[src/rtl/click_classifier.sv]
// Gesture classifier for one debounced button: turns press/click/release
// into single, double, long-press and auto-repeat event pulses.
module click_classifier #(
    parameter int p_long   = 50_000_000,
    parameter int p_gap    = 15_000_000,
    parameter int p_repeat = 10_000_000
) (
    input  logic i_clk,
    input  logic i_rst,
    input  logic i_press,
    input  logic i_click,
    input  logic i_release,
    output logic o_single,
    output logic o_double,
    output logic o_long,
    output logic o_repeat,
    output logic o_busy
);

    localparam int P_MAX_LG = (p_long > p_gap) ? p_long : p_gap;
    localparam int P_MAX    = (P_MAX_LG > p_repeat) ? P_MAX_LG : p_repeat;
    localparam int CW       = $clog2(P_MAX);

    localparam logic [CW-1:0] LONG_LAST   = CW'(p_long - 1);
    localparam logic [CW-1:0] GAP_LAST    = CW'(p_gap - 1);
    localparam logic [CW-1:0] REPEAT_LAST = CW'(p_repeat - 1);

    typedef enum logic [2:0] {
        S_IDLE,
        S_PRESS1,
        S_WAIT2,
        S_PRESS2,
        S_LONG
    } state_t;

    state_t        r_state;
    state_t        w_state_next;
    logic [CW-1:0] r_cnt;
    logic [CW-1:0] w_cnt_next;

    logic r_single;
    logic r_double;
    logic r_long;
    logic r_repeat;
    logic r_busy;

    logic w_single_next;
    logic w_double_next;
    logic w_long_next;
    logic w_repeat_next;

    logic w_rel;
    logic w_click;

    // A dropped i_press also counts as release, covering a lost release pulse.
    assign w_rel   = i_release | ~i_press;
    assign w_click = i_click & ~i_release;

    always_comb begin
        w_state_next  = r_state;
        w_cnt_next    = r_cnt;
        w_single_next = 1'b0;
        w_double_next = 1'b0;
        w_long_next   = 1'b0;
        w_repeat_next = 1'b0;

        unique case (r_state)
            S_IDLE: begin
                w_cnt_next = '0;
                if (w_click) begin
                    w_state_next = S_PRESS1;
                end
            end

            S_PRESS1: begin
                if (w_rel) begin
                    w_state_next = S_WAIT2;
                    w_cnt_next   = '0;
                end else if (r_cnt == LONG_LAST) begin
                    w_state_next = S_LONG;
                    w_cnt_next   = '0;
                    w_long_next  = 1'b1;
                end else begin
                    w_cnt_next = r_cnt + 1'b1;
                end
            end

            S_WAIT2: begin
                if (w_click) begin
                    w_state_next = S_PRESS2;
                    w_cnt_next   = '0;
                end else if (r_cnt == GAP_LAST) begin
                    w_state_next  = S_IDLE;
                    w_cnt_next    = '0;
                    w_single_next = 1'b1;
                end else begin
                    w_cnt_next = r_cnt + 1'b1;
                end
            end

            S_PRESS2: begin
                // No timeout here: a held second press never becomes long.
                w_cnt_next = '0;
                if (w_rel) begin
                    w_state_next  = S_IDLE;
                    w_double_next = 1'b1;
                end
            end

            S_LONG: begin
                if (w_rel) begin
                    w_state_next = S_IDLE;
                    w_cnt_next   = '0;
                end else if (r_cnt == REPEAT_LAST) begin
                    w_cnt_next    = '0;
                    w_repeat_next = 1'b1;
                end else begin
                    w_cnt_next = r_cnt + 1'b1;
                end
            end

            default: begin
                w_state_next = S_IDLE;
                w_cnt_next   = '0;
            end
        endcase
    end

    always_ff @(posedge i_clk or posedge i_rst) begin
        if (i_rst) begin
            r_state  <= S_IDLE;
            r_cnt    <= '0;
            r_single <= 1'b0;
            r_double <= 1'b0;
            r_long   <= 1'b0;
            r_repeat <= 1'b0;
            r_busy   <= 1'b0;
        end else begin
            r_state  <= w_state_next;
            r_cnt    <= w_cnt_next;
            r_single <= w_single_next;
            r_double <= w_double_next;
            r_long   <= w_long_next;
            r_repeat <= w_repeat_next;
            r_busy   <= (w_state_next != S_IDLE);
        end
    end

    assign o_single = r_single;
    assign o_double = r_double;
    assign o_long   = r_long;
    assign o_repeat = r_repeat;
    assign o_busy   = r_busy;

endmodule

[config.mk]
export PLATFORM = ihp-sg13g2
export DESIGN_NAME = click_classifier
export DESIGN_NICKNAME = d
export VERILOG_FILES = /design/src/rtl/click_classifier.sv
export SDC_FILE = /design/constraint.sdc
export NUM_CORES = 1
export LEC_CHECK = 0
export BUFFER_PORTS_ARGS = -buffer_cell sg13g2_buf_2
export CAP_MARGIN = 20
export CORE_MARGIN = 20
export CORE_UTILIZATION = 35
export DETAILED_ROUTE_END_ITERATION = 6
export GPL_TIMING_DRIVEN = 1
export PLACE_DENSITY = 0.51
export SYNTH_ARGS = -nofsm -noshare
export SYNTH_HDL_FRONTEND = slang
export SYNTH_SLANG_ARGS = --single-unit
[constraint.sdc]
create_clock -name i_clk -period 2.2 [get_ports i_clk]
set_input_delay 0.66 -clock i_clk [delete_from_list [all_inputs] [get_ports i_clk]]
set_output_delay 0.66 -clock i_clk [all_outputs]
set_load 0.01 [all_outputs]
==> flow_summary.ini, run 1 <==
[cts]
cts.sinks = 34
cts_hold_buf = 0
cts_resized = 0
clock_path_buffers = 2
postCtsSetupRepairBufs = 0
cts_root_buf = buf_4
tritoncts = done
cts_made_buffers = 9
htree_levels = 3
clk_latency_ns = 0.22
path_clk_slew_ns = 0.04

[timing]
finalSetupTns_ns = 0
fin_hold_ws_ns = 0.2855
final_hold_viol_count = 0
rsz0062_at_grt = no
drv_fanout = 0
setup_viol = 0
worst_pin_slew_ns = 0.3659
maxSlewViolCount = 0
setup_slack_ns = 0.6639
min_period_ns = 1.536
clock_skew_ns = 0.007792
relSlewSlack_pct = 85.41
max_freq_mhz = 651.0
finalCritPeriodShare_pct = 69.82

[placement]
place_ws_ns = 0.4322
place_hpwl_um = 4155
place.port_buffers = 9
placed_cells = 206
placed_cell_area_um2 = 3320
gp_congestion = 0.4699

[layout]
final_cells = 221
multiInputGateArea_um2 = 1462
seq_area_um2 = 1666
nFillCells = 540
diodes = 0
syn_to_final_growth_pct = 9.777
fin_util_pct = 40.40
layout_commonest_cell = dfrbpq_1
nets = 222
layout_common_cells = dfrbpq_1, nor2_1, nand2_1, xor2_1, inv_1
final_layout_size_suffix_gt1_share_pct = 9.502
finish.instance_area_um2 = 3484

[min_path]
hp-class = register to register

[yosys]
synth_cell_types = 25
yosysSeqAreaShare_pct = 52.49
syn_avg_cell_area_um2 = 16.88
netlist_instances = 188
yosys_warnings = 1
syn-num-nets = 193
synth_seq_cells = 34
netlist_area_um2 = 3173

[pwr]
finalPower_mw = 1.281
p_leak_nw = 331.5
powerDensity_nw_per_um2 = 367.7
peakVddDrop_uv = 2518

[detailed_routing]
drt-wirelength-per-cell_um = 24.73
drtPass1Iterations = 4
num_vias = 1425
final_antenna_net_count = 0
drt-initial-drc-count = 89
viasPerCell = 6.448
wl_um = 5465
drc = 0

[floorplan]
num_rows = 24
num_io_pins = 10
die_w_um = 135.2
die_area_um2 = 18280
core-area_um2 = 8622
die_h_um = 135.2
initial_core_util_pct = 36.81
num_tap_cells = 0

[worst_setup_path]
cp-end-kind = register
crit_required_ns = 2.29
critPathKind = register to register
cp_slowest_cell = nand4_1
path_cells = nand2b_1 > nor4_1 > nand4_1 > a221oi_1 > nor2_1
start_kind = register
regToRegSetupSlack_ns = 0.66
cpPeakStageDelay_ns = 0.39
critical_path_arrival_ns = 1.63
path_max_fanout = 6

[run]
maxCapViolations = 0

[global_route]
grt_pass1_vias = 1494
overflow = 0
grt_max_degree = 9
grt_use_total_pct = 4.574
antenna_found_initial = 0
grt_pass1_wl_um = 9000

[status]
outcome = completed
## registers in the layout (all words and copies together), names as in the netlist
register and count:
o_long 1, r_cnt 26, o_single 1, o_busy 1, o_double 1, o_repeat 1
r_state 3
## path summary, 6_finish.rpt
kind                            startpoint         end  cells past startpoint
worst max-delay path             r_cnt[18]   r_cnt[13]                      5
worst min-delay path            r_state[2]  r_state[1]                      1
worst max register to register   r_cnt[18]   r_cnt[13]                      5
worst min register to register  r_state[2]  r_state[1]                      1
max in group asynchronous            i_rst    r_cnt[6]                      3
min in group asynchronous            i_rst   r_cnt[10]                      2
## power by group
group | internal (mW) | switching, mW | total [mW]
Clock | 0.158 | 0.150 | 0.308
Sequential | 0.863 | 0.0171 | 0.881
Combinational | 0.0364 | 0.0559 | 0.0923
Total | 1.06 | 0.223 | 1.28
## cells in the mapped netlist
cell type,count,area share [%]
a21oi_1,11,3.1
a221oi_1,3,1.4
a22oi_1,2,0.68
and2_1,5,1.4
and2_2,1,0.34
and4_2,1,0.51
buf_1,1,0.23
dfrbpq_1,34,52
inv_1,7,1.2
nand2_1,18,4.1
nand2b_1,6,1.7
nand3_1,9,2.6
nand3b_1,1,0.40
nand4_1,10,3.4
nor2_1,26,5.9
nor2b_1,6,1.7
nor3_1,5,1.4
nor4_1,6,2.1
nor4_2,1,0.69
o21ai_1,4,1.1
or2_1,4,1.1
or3_1,2,0.80
or4_1,1,0.46
xnor2_1,9,4.1
xor2_1,15,6.9
## worst max-delay path: cells and delay by family (launching register included)
family,cells,cell delay (ns)
and+or+nand+nor,4,0.80
DFF,1,0.22
AOI/OAI and AO/OA,1,0.38
## cell type report
type	count	area share, %
flip-flops and latches	34	47.81
clock inverters	6	0.9375
repair buffers	19	4.427
multi-input cells	146	41.98
clock buffers	9	3.750
inverters	7	1.094
## per-layer routing
| layer | up-vias | global-route usage [%] | routed length (µm) |
|---|---|---|---|
| Metal1 | 739 | - | - |
| Metal5 | - | 0 | 0 |
| Metal3 | 28 | 7.236 | 2427 |
| Metal2 | 658 | 11.40 | 2838 |
| Metal4 | 0 | 0.1831 | 199 |
## logic make-up after synthesis
| logic type | count (synthesis) | share of synthesized area (%) |
|---|---|---|
| AOI/OAI and AO/OA | 20 | 6.344 |
| xor gates and xnor gates | 24 | 10.98 |
| DFF | 34 | 52.49 |
| and+or+nand+nor | 102 | 28.76 |
| buffers and inverters | 8 | 1.429 |
Power figures use the tool's default switching activity.
==> inputs of run 2 (changes only) <==
PLACE_DENSITY = 0.53   (was 0.51)
clock period = 1.29 ns   (was 2.2 ns; I/O delays follow)
==> run 2 against run 1 <==
  * Global-route usage increased by 0.31 points
  * Clock skew is 0.0010 ns lower
  * Register-to-register slack got worse by 0.62 ns
  * Setup slack lost 0.62 ns
==> flow_summary.ini, run 2 (synthesis gave the netlist of run 1 again) <==
[timing]
setup_viol = 0
min_period_ns = 1.244
maxSlewViolCount = 0
relSlewSlack_pct = 89.82
finalCritPeriodShare_pct = 96.44
final_hold_viol_count = 0
rsz0062_at_grt = yes
worst_pin_slew_ns = 0.2552
max_freq_mhz = 803.8
clock_skew_ns = 0.006766
drv_fanout = 0

[floorplan]
num_rows = 24
die_h_um = 135.2
die_w_um = 135.2
core-area_um2 = 8622
initial_core_util_pct = 36.81
die_area_um2 = 18280
num_io_pins = 10
num_tap_cells = 0

[layout]
layout_common_cells = buf_1, dfrbpq_1, nor2_1, buf_2, nand2_1
final_layout_size_suffix_gt1_share_pct = 17.60
nets = 268
syn_to_final_growth_pct = 24.13
layout_commonest_cell = buf_1
final_cells = 267
reg.largest.list = r_cnt (26), r_state (3)
diodes = 0
largest_register = r_cnt
largest_reg_flops = 26

[pwr]
finalPower_mw = 2.238
powerDensity_nw_per_um2 = 568.2
p_leak_nw = 307.3
peakVddDrop_uv = 3370

[detailed_routing]
viasPerCell = 5.801
drtPass1Iterations = 4
drt-wirelength-per-cell_um = 23.02
num_vias = 1549
drc = 0
wl_metal2_um = 3403
drt-initial-drc-count = 44
dr_wl_metal4_um = 81
wl_um = 6147
wl_metal3_um = 2662
final_antenna_net_count = 0

[min_path]
hold_end = r_state[1]
hp-class = register to register
worstHoldStart = r_state[2]
whs_path_depth = 1

[worst_setup_path]
critical_path_arrival_ns = 1.34
rr_startpoint = r_cnt[3]
path_max_fanout = 3
crit_required_ns = 1.39
critPathKind = register to register
regToRegSetupSlack_ns = 0.05
cp-end-kind = register
timing.rr.end = r_cnt[23]
r2r_cells = 7
start_kind = register

[placement]
place.port_buffers = 9
place_hpwl_um = 4726
placed_cells = 245
gp_congestion = 0.4614

[global_route]
grt_pass1_vias = 1610
grt_max_degree = 9
antenna_found_initial = 0
grt_pass1_wl_um = 9561
grt_use_total_pct = 4.880
overflow = 0

[cts]
cts_root_buf = buf_4
cts_made_buffers = 9
clk_latency_ns = 0.23
cts.sinks = 34
path_clk_slew_ns = 0.04
cts_hold_buf = 0
clock_path_buffers = 2
htree_levels = 3
tritoncts = done

[status]
outcome = completed

[run]
maxCapViolations = 0
[run 2: cell types whose count changed in the layout (fill, tap and decap cells not counted), sizes merged]
| cell | before | now |
|---|---|---|
| buf | 28 | 74 |
[run 2: worst max path at each step]
| stage | from | end | slack, ns |
|---|---|---|---|
| after floorplan | r_cnt[1] | r_cnt[13] | 0.05 |
| after global placement | r_cnt[3] | r_cnt[19] | -0.05 |
| after detailed placement | r_cnt[3] | r_cnt[24] | -0.06 |
| after CTS | r_cnt[3] | r_cnt[18] | 0.002 |
| after global routing | r_cnt[3] | r_cnt[18] | -0.009 |
| final | r_cnt[3] | r_cnt[23] | 0.05 |
[run 2: report_power, final]
part / internal, mW / switching (mW) / total, mW
combinational: 0.0918 / 0.128 / 0.220
clock: 0.269 / 0.263 / 0.532
sequential: 1.47 / 0.0110 / 1.49
total: 1.84 / 0.402 / 2.24
[run 2: per-layer routing]
layer | up-vias | part of all wire [%] | GRT usage, %
Metal1 | 831 | - | -
Metal2 | 697 | 55 | 12.53
Metal3 | 21 | 43 | 7.592
Metal4 | 0 | 1.3 | 0
Metal5 | - | 0 | 0
[run 2: cell type report]
type                       instances  area [µm²]
fill                             525        4683
sequential                        34        1675
multi-input combinational        146        1508
timing repair buffer              65       555.2
clock buffer                       9       130.6
inverter                           7       38.10
clock inverter                     6       32.66
[run 2: what timing repair did]
item,CTS,global route
setup endpoints to repair,6,16
pin swaps,2,10
gates cloned,0,0
gates resized for setup,2,16
setup buffers,1,7
[run 2: stage by stage]
stage	utilization, %	setup TNS [ns]	area, µm²	hold WS (ns)	setup WS [ns]
3_3_place_gp	42.19	-0.1147	3638	0.2699	-0.05390
6_report	45.69	0	3939	0.2967	0.04593
5_1_grt	45.69	-0.008926	3939	0.3152	-0.008926
3_5_place_dp	42.19	-0.1572	3638	0.2865	-0.06122
2_1_floorplan	-	0	3173	0.2493	0.05379
4_1_cts	44.34	0	3823	0.2992	0.002308
[run 2: worst max-delay path: stages (launching register included)]
cell and delay [ns]:
dfrbpq_2 0.20, nand4_1 0.11, buf_2 0.12, nor2_2 0.07, nand4_1 0.18, buf_2 0.13, a22oi_1 0.17, a22oi_1 0.13
